[src/rtl/gsim_param_if.sv]
// Bundles the b-sample load port and the x result stream of the Gauss-Seidel solver.
interface gsim_param_if #(
    parameter int unsigned B_W  = 16,
    parameter int unsigned IT_W = 8
);
    logic                   in_en;
    logic signed [B_W-1:0]  b_in;
    logic [IT_W-1:0]        iter_max;
    logic [31:0]            tol;
    logic                   out_ready;
    logic                   out_valid;
    logic signed [31:0]     x_out;
    logic                   busy;
    logic [IT_W-1:0]        iter_cnt;
    logic                   converged;

    // Producer of b samples and consumer of results.
    modport master (
        output in_en, b_in, iter_max, tol, out_ready,
        input  out_valid, x_out, busy, iter_cnt, converged
    );

    // The solver itself.
    modport slave (
        input  in_en, b_in, iter_max, tol, out_ready,
        output out_valid, x_out, busy, iter_cnt, converged
    );
endinterface

[src/rtl/gsim_param.sv]
// Gauss-Seidel solver for the banded system 20x[k] - 13(x[k-1]+x[k+1]) + 6(x[k-2]+x[k+2])
// - (x[k-3]+x[k+3]) = b[k] in Q16.16. Loads N b samples, sweeps one unknown per cycle,
// checks convergence after each sweep and streams x[0..N-1] out with ready/valid.
module gsim_param #(
    parameter int unsigned N    = 16,
    parameter int unsigned B_W  = 16,
    parameter int unsigned IT_W = 8
) (
    input  logic        clk,
    input  logic        reset,
    gsim_param_if.slave bus_io
);
    localparam int unsigned KW = $clog2(N);
    // floor(2^33 / 20): multiply-and-shift replaces the divide by 20.
    localparam logic signed [72:0] Recip20 = 73'sd429496729;

    typedef enum logic [2:0] {StIdle, StLoad, StSweep, StCheck, StOutput} state_e;

    state_e                  state_q, state_d;
    logic [KW-1:0]           k_q;
    logic [KW-1:0]           ptr_q;
    logic [IT_W-1:0]         iter_max_q;
    logic [IT_W-1:0]         iter_cnt_q;
    logic [31:0]             tol_q;
    logic [31:0]             maxd_q;
    logic                    converged_q;
    logic signed [31:0]      b_q [N];
    logic signed [31:0]      x_q [N];

    logic signed [31:0]      b_fix;
    logic                    last_k;
    logic                    last_ptr;
    logic                    tol_met;
    logic                    iter_done;
    logic signed [39:0]      pair_sum [1:3];
    logic signed [39:0]      num;
    logic signed [72:0]      prod;
    logic signed [31:0]      x_new;
    logic signed [32:0]      diff;
    logic [32:0]             absd;
    logic [31:0]             maxd_next;

    assign b_fix     = 32'(bus_io.b_in) << 16;
    assign last_k    = (k_q == KW'(N - 1));
    assign last_ptr  = (ptr_q == KW'(N - 1));
    assign tol_met   = (maxd_q <= tol_q);
    assign iter_done = ((iter_cnt_q + IT_W'(1)) == iter_max_q);

    // Neighbour pair sums at distance 1..3; indices outside 0..N-1 contribute 0.
    // x_q below k already holds this sweep's values, which gives the Gauss-Seidel ordering.
    always_comb begin
        for (int d = 1; d <= 3; d++) begin
            pair_sum[d] = '0;
            if (int'(k_q) >= d) begin
                pair_sum[d] = pair_sum[d] + 40'(x_q[k_q - KW'(d)]);
            end
            if (int'(k_q) + d < int'(N)) begin
                pair_sum[d] = pair_sum[d] + 40'(x_q[k_q + KW'(d)]);
            end
        end
    end

    // Update of x[k_q] and the running max |x_new - x_old|.
    always_comb begin
        num       = 40'(b_q[k_q]) + 40'sd13 * pair_sum[1] - 40'sd6 * pair_sum[2] + pair_sum[3];
        prod      = 73'(num) * Recip20;
        x_new     = 32'(prod >>> 33);
        diff      = 33'(x_new) - 33'(x_q[k_q]);
        absd      = diff[32] ? 33'(-diff) : 33'(diff);
        maxd_next = (absd > {1'b0, maxd_q}) ? absd[31:0] : maxd_q;
    end

    // Next-state decode.
    always_comb begin
        state_d = state_q;
        case (state_q)
            StIdle: begin
                if (bus_io.in_en) state_d = StLoad;
            end
            StLoad: begin
                if (!bus_io.in_en) begin
                    state_d = StIdle;
                end else if (last_k) begin
                    state_d = (iter_max_q == '0) ? StOutput : StSweep;
                end
            end
            StSweep: begin
                if (last_k) state_d = StCheck;
            end
            StCheck: begin
                state_d = (tol_met || iter_done) ? StOutput : StSweep;
            end
            StOutput: begin
                if (bus_io.out_ready && last_ptr) state_d = StIdle;
            end
            default: state_d = StIdle;
        endcase
    end

    // State register.
    always_ff @(posedge clk) begin
        if (reset) state_q <= StIdle;
        else       state_q <= state_d;
    end

    // Datapath: sample storage, sweep index, iteration bookkeeping and output pointer.
    always_ff @(posedge clk) begin
        if (reset) begin
            k_q         <= '0;
            ptr_q       <= '0;
            iter_max_q  <= '0;
            iter_cnt_q  <= '0;
            tol_q       <= '0;
            maxd_q      <= '0;
            converged_q <= 1'b0;
            for (int i = 0; i < int'(N); i++) begin
                b_q[i] <= '0;
                x_q[i] <= '0;
            end
        end else begin
            case (state_q)
                StIdle: begin
                    if (bus_io.in_en) begin
                        b_q[0]      <= b_fix;
                        x_q[0]      <= b_fix;
                        k_q         <= KW'(1);
                        iter_max_q  <= bus_io.iter_max;
                        tol_q       <= bus_io.tol;
                        iter_cnt_q  <= '0;
                        maxd_q      <= '0;
                        converged_q <= 1'b0;
                        ptr_q       <= '0;
                    end
                end
                StLoad: begin
                    if (bus_io.in_en) begin
                        b_q[k_q] <= b_fix;
                        x_q[k_q] <= b_fix;
                        k_q      <= last_k ? '0 : k_q + KW'(1);
                    end else begin
                        k_q <= '0;
                    end
                end
                StSweep: begin
                    x_q[k_q] <= x_new;
                    maxd_q   <= maxd_next;
                    k_q      <= last_k ? '0 : k_q + KW'(1);
                end
                StCheck: begin
                    iter_cnt_q <= iter_cnt_q + IT_W'(1);
                    if (tol_met) begin
                        converged_q <= 1'b1;
                    end else if (!iter_done) begin
                        maxd_q <= '0;
                    end
                end
                StOutput: begin
                    if (bus_io.out_ready) ptr_q <= last_ptr ? '0 : ptr_q + KW'(1);
                end
                default: ;
            endcase
        end
    end

    assign bus_io.out_valid = (state_q == StOutput);
    assign bus_io.busy      = (state_q != StIdle);
    assign bus_io.x_out     = (state_q == StOutput) ? x_q[ptr_q] : '0;
    assign bus_io.iter_cnt  = iter_cnt_q;
    assign bus_io.converged = converged_q;
endmodule

[src/flat_wrapper.sv]
// flat-port wrapper written by rule: the top's interface ports become plain ports
module gsim_param_flat 
#(
    parameter int unsigned N    = 16,
    parameter int unsigned B_W  = 16,
    parameter int unsigned IT_W = 8
)
  (clk, reset, bus_io_in_en, bus_io_b_in, bus_io_iter_max, bus_io_tol, bus_io_out_ready, bus_io_out_valid, bus_io_x_out, bus_io_busy, bus_io_iter_cnt, bus_io_converged);
  gsim_param_if #(.B_W(B_W), .IT_W(IT_W)) bus_io_i ();
  input  logic clk;
  input  logic reset;
  input wire logic [$bits(bus_io_i.in_en)-1:0] bus_io_in_en;
  input wire logic [$bits(bus_io_i.b_in)-1:0] bus_io_b_in;
  input wire logic [$bits(bus_io_i.iter_max)-1:0] bus_io_iter_max;
  input wire logic [$bits(bus_io_i.tol)-1:0] bus_io_tol;
  input wire logic [$bits(bus_io_i.out_ready)-1:0] bus_io_out_ready;
  output wire logic [$bits(bus_io_i.out_valid)-1:0] bus_io_out_valid;
  output wire logic [$bits(bus_io_i.x_out)-1:0] bus_io_x_out;
  output wire logic [$bits(bus_io_i.busy)-1:0] bus_io_busy;
  output wire logic [$bits(bus_io_i.iter_cnt)-1:0] bus_io_iter_cnt;
  output wire logic [$bits(bus_io_i.converged)-1:0] bus_io_converged;
  assign bus_io_i.in_en = bus_io_in_en;
  assign bus_io_i.b_in = bus_io_b_in;
  assign bus_io_i.iter_max = bus_io_iter_max;
  assign bus_io_i.tol = bus_io_tol;
  assign bus_io_i.out_ready = bus_io_out_ready;
  assign bus_io_out_valid = bus_io_i.out_valid;
  assign bus_io_x_out = bus_io_i.x_out;
  assign bus_io_busy = bus_io_i.busy;
  assign bus_io_iter_cnt = bus_io_i.iter_cnt;
  assign bus_io_converged = bus_io_i.converged;
  gsim_param #(.N(N), .B_W(B_W), .IT_W(IT_W)) u_core (.clk(clk), .reset(reset), .bus_io(bus_io_i));
endmodule
[config.mk]
export PLATFORM = ihp-sg13g2
export DESIGN_NAME = gsim_param_flat
export DESIGN_NICKNAME = d
export VERILOG_FILES = /design/src/rtl/gsim_param_if.sv /design/src/rtl/gsim_param.sv /design/src/flat_wrapper.sv
export SDC_FILE = /design/constraint.sdc
export NUM_CORES = 2
export LEC_CHECK = 0
export BUFFER_PORTS_ARGS = -buffer_cell sg13g2_buf_4
export CELL_PAD_IN_SITES_DETAIL_PLACEMENT = 1
export CELL_PAD_IN_SITES_GLOBAL_PLACEMENT = 1
export CORE_UTILIZATION = 40
export CTS_CLUSTER_SIZE = 7
export DETAILED_ROUTE_END_ITERATION = 7
export PLACE_DENSITY = 0.78
export SYNTH_ARGS = -nofsm -noshare
export SYNTH_HDL_FRONTEND = slang
export SYNTH_SLANG_ARGS = --single-unit
[constraint.sdc]
create_clock -name clk -period 14.25 [get_ports clk]
set_input_delay 1.425 -clock clk [delete_from_list [all_inputs] [get_ports clk]]
set_output_delay 1.425 -clock clk [all_outputs]
set_load 0.02 [all_outputs]
==> Word level (Yosys, flattened, before mapping) <==
Memory sizes are Yosys's and may differ from the RTL's. A register that Yosys moved wholly into a read port is not among the register bits.
Cells that the tools add are included.
{ "word_totals": {"output_inout_bits": 43, "wordCells": 138, "ram_bits": 768, "input_bits": 60, "regBits": 92, "mem_count": 2} }
{ "mem_list": {"columns": ["name", "depth", "word_bits", "read_ports", "rd_ports_with_merged_regs", "write_ports", "line_no", "rtl"], "rows": [
  ["u_core.x_q", 16, 32, 8, 2, 16, "gsim_param.sv:28", "logic signed [31:0] x_q [N];"],
  ["u_core.b_q", 16, 16, 1, 1, 16, "gsim_param.sv:27", "logic signed [31:0] b_q [N];"]
]} }
{ "op_classes": {"n_bitwise": 3, "multipliers": 3, "n_eq_ne": 16, "n_reduce_logical": 18, "muxes": 61, "magnitude_cmp": 8, "add_sub_neg": 19} }
{ "ops": {"columns": ["operator", "count"], "rows": [
  ["32-bit two-way mux", 8],
  ["40-bit two-way mux", 6],
  ["40-bit by 32-bit adder with 40-bit output", 3],
  ["32-bit by 6-bit less-than comparator with 1-bit output, second input constant", 3],
  ["32-bit case mux with 3 select lines", 1],
  ["40-bit by 30-bit multiplier with 65-bit output, second input constant", 1],
  ["4-bit two-way mux", 14],
  ["32-bit by 40-bit adder with 40-bit output", 1],
  ["40-bit adder", 1],
  ["3-bit by 40-bit multiplier with 39-bit output, first input constant", 1],
  ["5-bit by 40-bit multiplier with 40-bit output, first input constant", 1],
  ["40-bit subtractor", 1],
  ["33-bit by 32-bit > comparator with 1-bit output", 1],
  ["33-bit two-way mux", 1],
  ["33-bit negation", 1],
  ["32-bit by 32-bit subtractor with 33-bit output", 1],
  ["32-bit less-or-equal comparator", 1],
  ["16-bit two-way mux", 2],
  ["32-bit OR reduction", 1],
  ["3-bit two-way mux", 7],
  ["1-bit two-way mux", 16],
  ["8-bit case mux with 2 select lines", 1],
  ["16-bit OR reduction", 1],
  ["3-bit case mux with 5 select lines", 1],
  ["32 further kinds", 53]
]} }

==> Depth between registers and ports, before layout <==
An unclocked memory read counts as a cell.
{ "depth": {"word_depth": 16, "mapped_depth": 124} }

==> Worst setup path after synthesis <==
No wires, ideal clock.
{ "synth_timing": {"path_type": "register to register", "startpoint": "reg u_core.k_q[1]", "endpoint": "reg u_core.maxd_q[9]", "synth_period_minus_slack_ns": 12.501, "t_arrival_ns": 12.375, "path_stages_with_launch": 119, "n_path_buf": 38, "slack_ns": 1.749, "t_required_ns": 14.123, "path_cell_list": "dfrbpq_1 buf_16 buf_16 mux4_1 buf_4 nand2_1 mux4_1 buf_4 o21ai_1 buf_2 or4_1 buf_4 buf_8 nand3_1 buf_4 and4_1 buf_8 buf_16 [83 not listed] xor2_1 a21oi_1 o21ai_1 a21oi_2 o21ai_1 a21oi_1 o21ai_1 a21oi_1 o21ai_1 nand2b_2 nand3_1 nor2b_2 a21oi_1 and3_2 buf_8 buf_16 or3_1 o21ai_1"} }
{ "synth_between": {"elab_chain_len": 16, "word_cells_on_any_way": 39, "classes_between": "add/sub (17); mul (3); order compare (7); eq/ne (1); mux (9); reduce/logical (1); memory (1)"} }
{ "synth_lines": {"columns": ["element", "line_no", "rtl"], "rows": [
  ["from (decl)", "gsim_param.sv:20", "logic [KW-1:0] k_q;"],
  ["from (signal assigned)", "gsim_param.sv:139", "k_q <= last_k ? '0 : k_q + KW'(1);"],
  ["from (signal assigned)", "gsim_param.sv:147", "k_q <= last_k ? '0 : k_q + KW'(1);"],
  ["4-bit by 1-bit subtractor with 4-bit output", "gsim_param.sv:55", "pair_sum[d] = pair_sum[d] + 40'(x_q[k_q - KW'(d)]);"],
  ["memory 16 x 32 bit", null, null],
  ["40-bit two-way mux", "gsim_param.sv:54", "if (int'(k_q) >= d) begin"],
  ["40-bit by 32-bit adder with 40-bit output", "gsim_param.sv:58", "pair_sum[d] = pair_sum[d] + 40'(x_q[k_q + KW'(d)]);"],
  ["40-bit two-way mux", "gsim_param.sv:57", "if (int'(k_q) + d < int'(N)) begin"],
  ["5-bit by 40-bit multiplier with 40-bit output", "gsim_param.sv:65", "num = 40'(b_q[k_q]) + 40'sd13 * pair_sum[1] - 40'sd6 * pair_sum[2] + pair_sum[3];"],
  ["32-bit by 40-bit adder with 40-bit output", "gsim_param.sv:65", null],
  ["40-bit subtractor", "gsim_param.sv:65", null],
  ["40-bit adder *", "gsim_param.sv:65", null],
  ["40-bit by 30-bit multiplier with 65-bit output *", "gsim_param.sv:66", "prod = 73'(num) * Recip20;"],
  ["32-bit by 32-bit subtractor with 33-bit output *", "gsim_param.sv:68", "diff = 33'(x_new) - 33'(x_q[k_q]);"],
  ["33-bit negation", "gsim_param.sv:69", "absd = diff[32] ? 33'(-diff) : 33'(diff);"],
  ["33-bit two-way mux *", "gsim_param.sv:69", null],
  ["33-bit by 32-bit > comparator with 1-bit output", "gsim_param.sv:70", "maxd_next = (absd > {1'b0, maxd_q}) ? absd[31:0] : maxd_q;"],
  ["2-bit by 1-bit != test with 1-bit output (no source line)", null, null],
  ["5-bit AND reduction (no source line)", null, null],
  ["to (signal assigned)", "gsim_param.sv:146", "maxd_q <= maxd_next;"],
  ["to (decl)", "gsim_param.sv:25", "logic [31:0] maxd_q;"]
]} }
Mark *: on every way between the ends. The rest lies on a longest branch, timed or not. The select of a mux whose other input is x is not followed.
A chain may end at the register's enable or synchronous reset.

==> Worst setup path in the final report <==
{ "layout_timing": {"startpoint": "reg u_core.k_q[2]", "endpoint": "reg u_core.maxd_q[8]"} }
The elaborated chain is that of the path after synthesis.

==> results_tabular.tex <==
\begin{tabular}{lr}
\hline
Metric & Value \\
\hline
\multicolumn{2}{l}{\textbf{Status}} \\
Run status & completed \\
\multicolumn{2}{l}{\textbf{STA}} \\
Count of final max-slew check failures & 0 \\
Final worst clock skew & 0.0310 ns \\
Final count of negative-setup-slack endpoints & 0 \\
Final period util & 98.4\% \\
Number of max-fanout violations in the final report & 0 \\
Max Fclk & 0.0713 GHz \\
Unrepaired setup endpoints after global routing & true \\
Number of endpoints with negative hold slack in the final report & 0 \\
Measured slew at the worst slew-check pin & between 1 and 1.5 ns \\
Worst Slack Setup Final & 0.224 ns \\
Shortest clock period the worst path allows after layout & 14.03 ns \\
Slew margin rel. & between 50\% and 60\% \\
Worst hold margin & between 0.2 and 0.3 ns \\
\multicolumn{2}{l}{\textbf{Layout}} \\
Layout net count & 19,300 \\
Relative area change from synthesis to final layout & 5.02\% \\
Antenna diode count & 0 \\
Post-layout instance area & around 0.26 sq mm \\
Sequential cell area & approximately 0.043 sq mm \\
Layout filler cell count & 44,400 \\
Share of cells above drive strength 1 & 8.30\% \\
Area of the multi-input gates & 0.167 sq mm \\
\multicolumn{2}{l}{\textbf{CTS}} \\
Clock-pin slew of the registers on the worst-case setup and hold paths & 0.02 ns \\
CTS tree & done \\
Cell at the root of the clock tree & sg13g2\_buf\_16 \\
Source-to-sink clock delay at the later pin of the worst-skew pair & around 0.4 ns \\
CTS max path bufs & 4 \\
H-tree lvl count & 5 \\
Clock buffer count from CTS & 166 \\
CTS sink cnt & a little under 900 \\
\multicolumn{2}{l}{\textbf{Route}} \\
Final ANT Viol Nets & 0 \\
Number of vias after detailed routing & between 100k and 150k \\
Detailed-route vias per instance & 7.32 \\
Number of DRC violations after detailed routing & 0 \\
Length of the first detailed-routing pass in iterations & 6 \\
Wire length per cell & around 39 microns \\
Total length of routed wires & roughly 760,000 microns \\
DRC marker count from the first detailed-route iteration & 12,600 \\
\multicolumn{2}{l}{\textbf{Setup path}} \\
Worst reg2reg path startpoint & u\_core.k\_q[2]\$\_SDFFE\_PP0P\_ \\
Slowest cell on the critical path & sg13g2\_mux4\_1 \\
Critical path capture point type & flip-flop \\
Critical setup path kind & flip-flop to flip-flop \\
Setup slack, reg-to-reg & 0.22 ns \\
Peak per-stage delay on the critical path & 0.29 ns \\
CP startpoint kind & flip-flop \\
Most Frequent Cell on Critical Path & sg13g2\_buf\_1 \\
Data arrival time of the critical path & around 14 ns \\
Highest fanout seen on the critical path & 8 \\
Cells on worst reg2reg path & about 110 \\
Capture instance of the worst register-to-register path & u\_core.maxd\_q[8]\$\_SDFFE\_PP0P\_ \\
Worst EP required & 14.51 ns \\
\multicolumn{2}{l}{\textbf{Die}} \\
Core area & 0.608 sq mm \\
Starting density of the core & 40.2\% \\
N\_taps & 0 \\
Count of boundary I/O pins & 103 \\
Height of the chip & 817 microns \\
\# rows & 206 \\
Die outline area & 0.667 sq mm \\
Die Span X & slightly above 800 microns \\
\multicolumn{2}{l}{\textbf{Global route}} \\
Global-route wire length before repair & 1,050,000 microns \\
Antenna violations before repair & 6 \\
Global Route Usage Sum & 13.4\% \\
Total global routing overflow & 0 \\
Maximum number of pins on one net before global-route repair & 9 \\
Via count of the first global-routing pass & 131,000 \\
\multicolumn{2}{l}{\textbf{Yosys}} \\
Yosys reg bits & between 800 and 900 \\
Instance count of the mapped netlist & roughly 18,000 \\
Top cells by count, synth & sg13g2\_o21ai\_1 (1,794), sg13g2\_buf\_1 (1,720), sg13g2\_nand2\_1 (1,620) \\
Share of Yosys cell area claimed by the top area cell type & between 10\% and 20\% \\
Synth Flop Type & sg13g2\_dfrbpq\_1 \\
Top-count cell post-synth & sg13g2\_o21ai\_1 \\
Cell Area, Synth & 0.244 sq mm \\
Yosys warns & 1 \\
Count of unique library cells instantiated by Yosys & 45 \\
Cell type with the largest total area after synthesis & sg13g2\_dfrbpq\_1 \\
Top cells by area, synth & sg13g2\_dfrbpq\_1 (17\%), sg13g2\_mux4\_1 (16\%), sg13g2\_xnor2\_1 (8.5\%) \\
Average cell area after synthesis & 13.7 sq um \\
Seq/Total Area, Yosys & 17.4\% \\
\multicolumn{2}{l}{\textbf{Worst hold path}} \\
Hold Path Depth & 2 \\
Start point of the worst min-delay path & u\_core.b\_q[15][12]\$\_SDFFCE\_PN0P\_ \\
Min-delay worst type & flip-flop to flip-flop \\
Worst Hold Path EP & u\_core.b\_q[15][12]\$\_SDFFCE\_PN0P\_ \\
\multicolumn{2}{l}{\textbf{Placement}} \\
Post-DP HPWL & 594,000 microns \\
Worst slack, placed & -1.15 ns \\
Last weighted congestion value of the routability-driven placer & 0.571 \\
Port Buffer Count & 102 \\
Placed cell area & 0.235 sq mm \\
\multicolumn{2}{l}{\textbf{Run}} \\
Number of max-cap violations & 0 \\
\hline
\end{tabular}
-- layout make-up --
cell class	instances	share of cell area (%)
clock buffer	170	3.00
clock inverter	1	0.00424
inverter	542	1.17
multi-input combinational	13300	65.0
sequential	868	16.6
tie	868	2.45
timing repair buffer	3509	11.8
-- layer usage --
layer	up-vias	wire length (microns)	GRT usage [%]
Metal1	64700	-	-
Metal5	-	2760	0.102
Metal3	7826	318000	20.7
Metal2	68100	356000	31.9
Metal4	207	78400	1.87
-- worst max-delay path: cells and delay by family (launching register included) --
kind	cells	cell delay, ns
multiplexers	4	0.83
flip-flops	1	0.25
AND/OR/NAND/NOR	17	1.92
buffers and inverters	30	3.15
AO/OA/AOI/OAI	39	5.28
XOR/XNOR	15	2.40
-- kinds of logic after synthesis --
kind of cell / Yosys count / share of synthesized area, %
and+or+nand+nor: 6149 / 22.0
AOI/OAI and AO/OA: 3896 / 16.1
buffers and inverters: 3689 / 14.9
xor gates and xnor gates: 1825 / 10.8
muxes: 1414 / 18.7
DFF: 868 / 17.4
other: 1 / 0.00297
-- state kept, by name (all words and copies together) (netlist names), named ones only --
register and flops:
u_core.x_q 512, u_core.ptr_q 4, u_core.iter_max_q 8, u_core.tol_q 32, u_core.k_q 4, u_core.bus_io.iter_cnt 8, u_core.state_q 3, u_core.bus_io.converged 1
u_core.maxd_q 32, u_core.b_q 256
-- how the worst max path moves through the flow --
| stage | start | depth (start not counted) | to |
|---|---|---|---|
| 2_1_floorplan | u_core.k_q[1]$_SDFFE_PP0P_ | 118 | u_core.maxd_q[9]$_SDFFE_PP0P_ |
| 3_3_place_gp | u_core.k_q[0]$_SDFFE_PP0P_ | 92 | u_core.maxd_q[28]$_SDFFE_PP0P_ |
| 3_5_place_dp | u_core.k_q[1]$_SDFFE_PP0P_ | 93 | u_core.maxd_q[23]$_SDFFE_PP0P_ |
| 4_1_cts | u_core.k_q[1]$_SDFFE_PP0P_ | 97 | u_core.maxd_q[30]$_SDFFE_PP0P_ |
| 5_1_grt | u_core.k_q[2]$_SDFFE_PP0P_ | 109 | u_core.maxd_q[21]$_SDFFE_PP0P_ |
| 6_report | u_core.k_q[2]$_SDFFE_PP0P_ | 105 | u_core.maxd_q[8]$_SDFFE_PP0P_ |
-- through the flow --
stage / TNS, ns / std cells / util [%]
floorplan: 0 / 18700 / -
global placement: -25.21 / 17800 / 38.7
global route: -21.04 / 19200 / 42.2
finish: 0 / 19200 / 42.2
CTS: 0 / 18300 / 40.4
detailed placement: -35.43 / 17800 / 38.7
-- placed cells by master, fill, tap and decap left out, drive strengths merged, types with 406 or more instances in the layout --
master / n
buf: 3679
a21oi: 1098
o21ai: 1794
mux2: 406
nor2: 1193
nand2: 1655
mux4: 1008
xnor2: 1435
and2: 410
nand3: 823
tiehi: 868
dfrbpq: 868
inv: 543
-- timing repair --
| action | 4_1_cts | 5_1_grt |
|---|---|---|
| hold endpoints to repair | 0 | 0 |
| hold buffers | 0 | 0 |
| setup buffers | 277 | 984 |
| pin swaps | 160 | 626 |
| resized for setup | 93 | 623 |
| setup endpoints to repair | 32 | 32 |
Power is not shown: default switching activity piles up to over one toggle a cycle in this logic, so the estimate is an artifact.
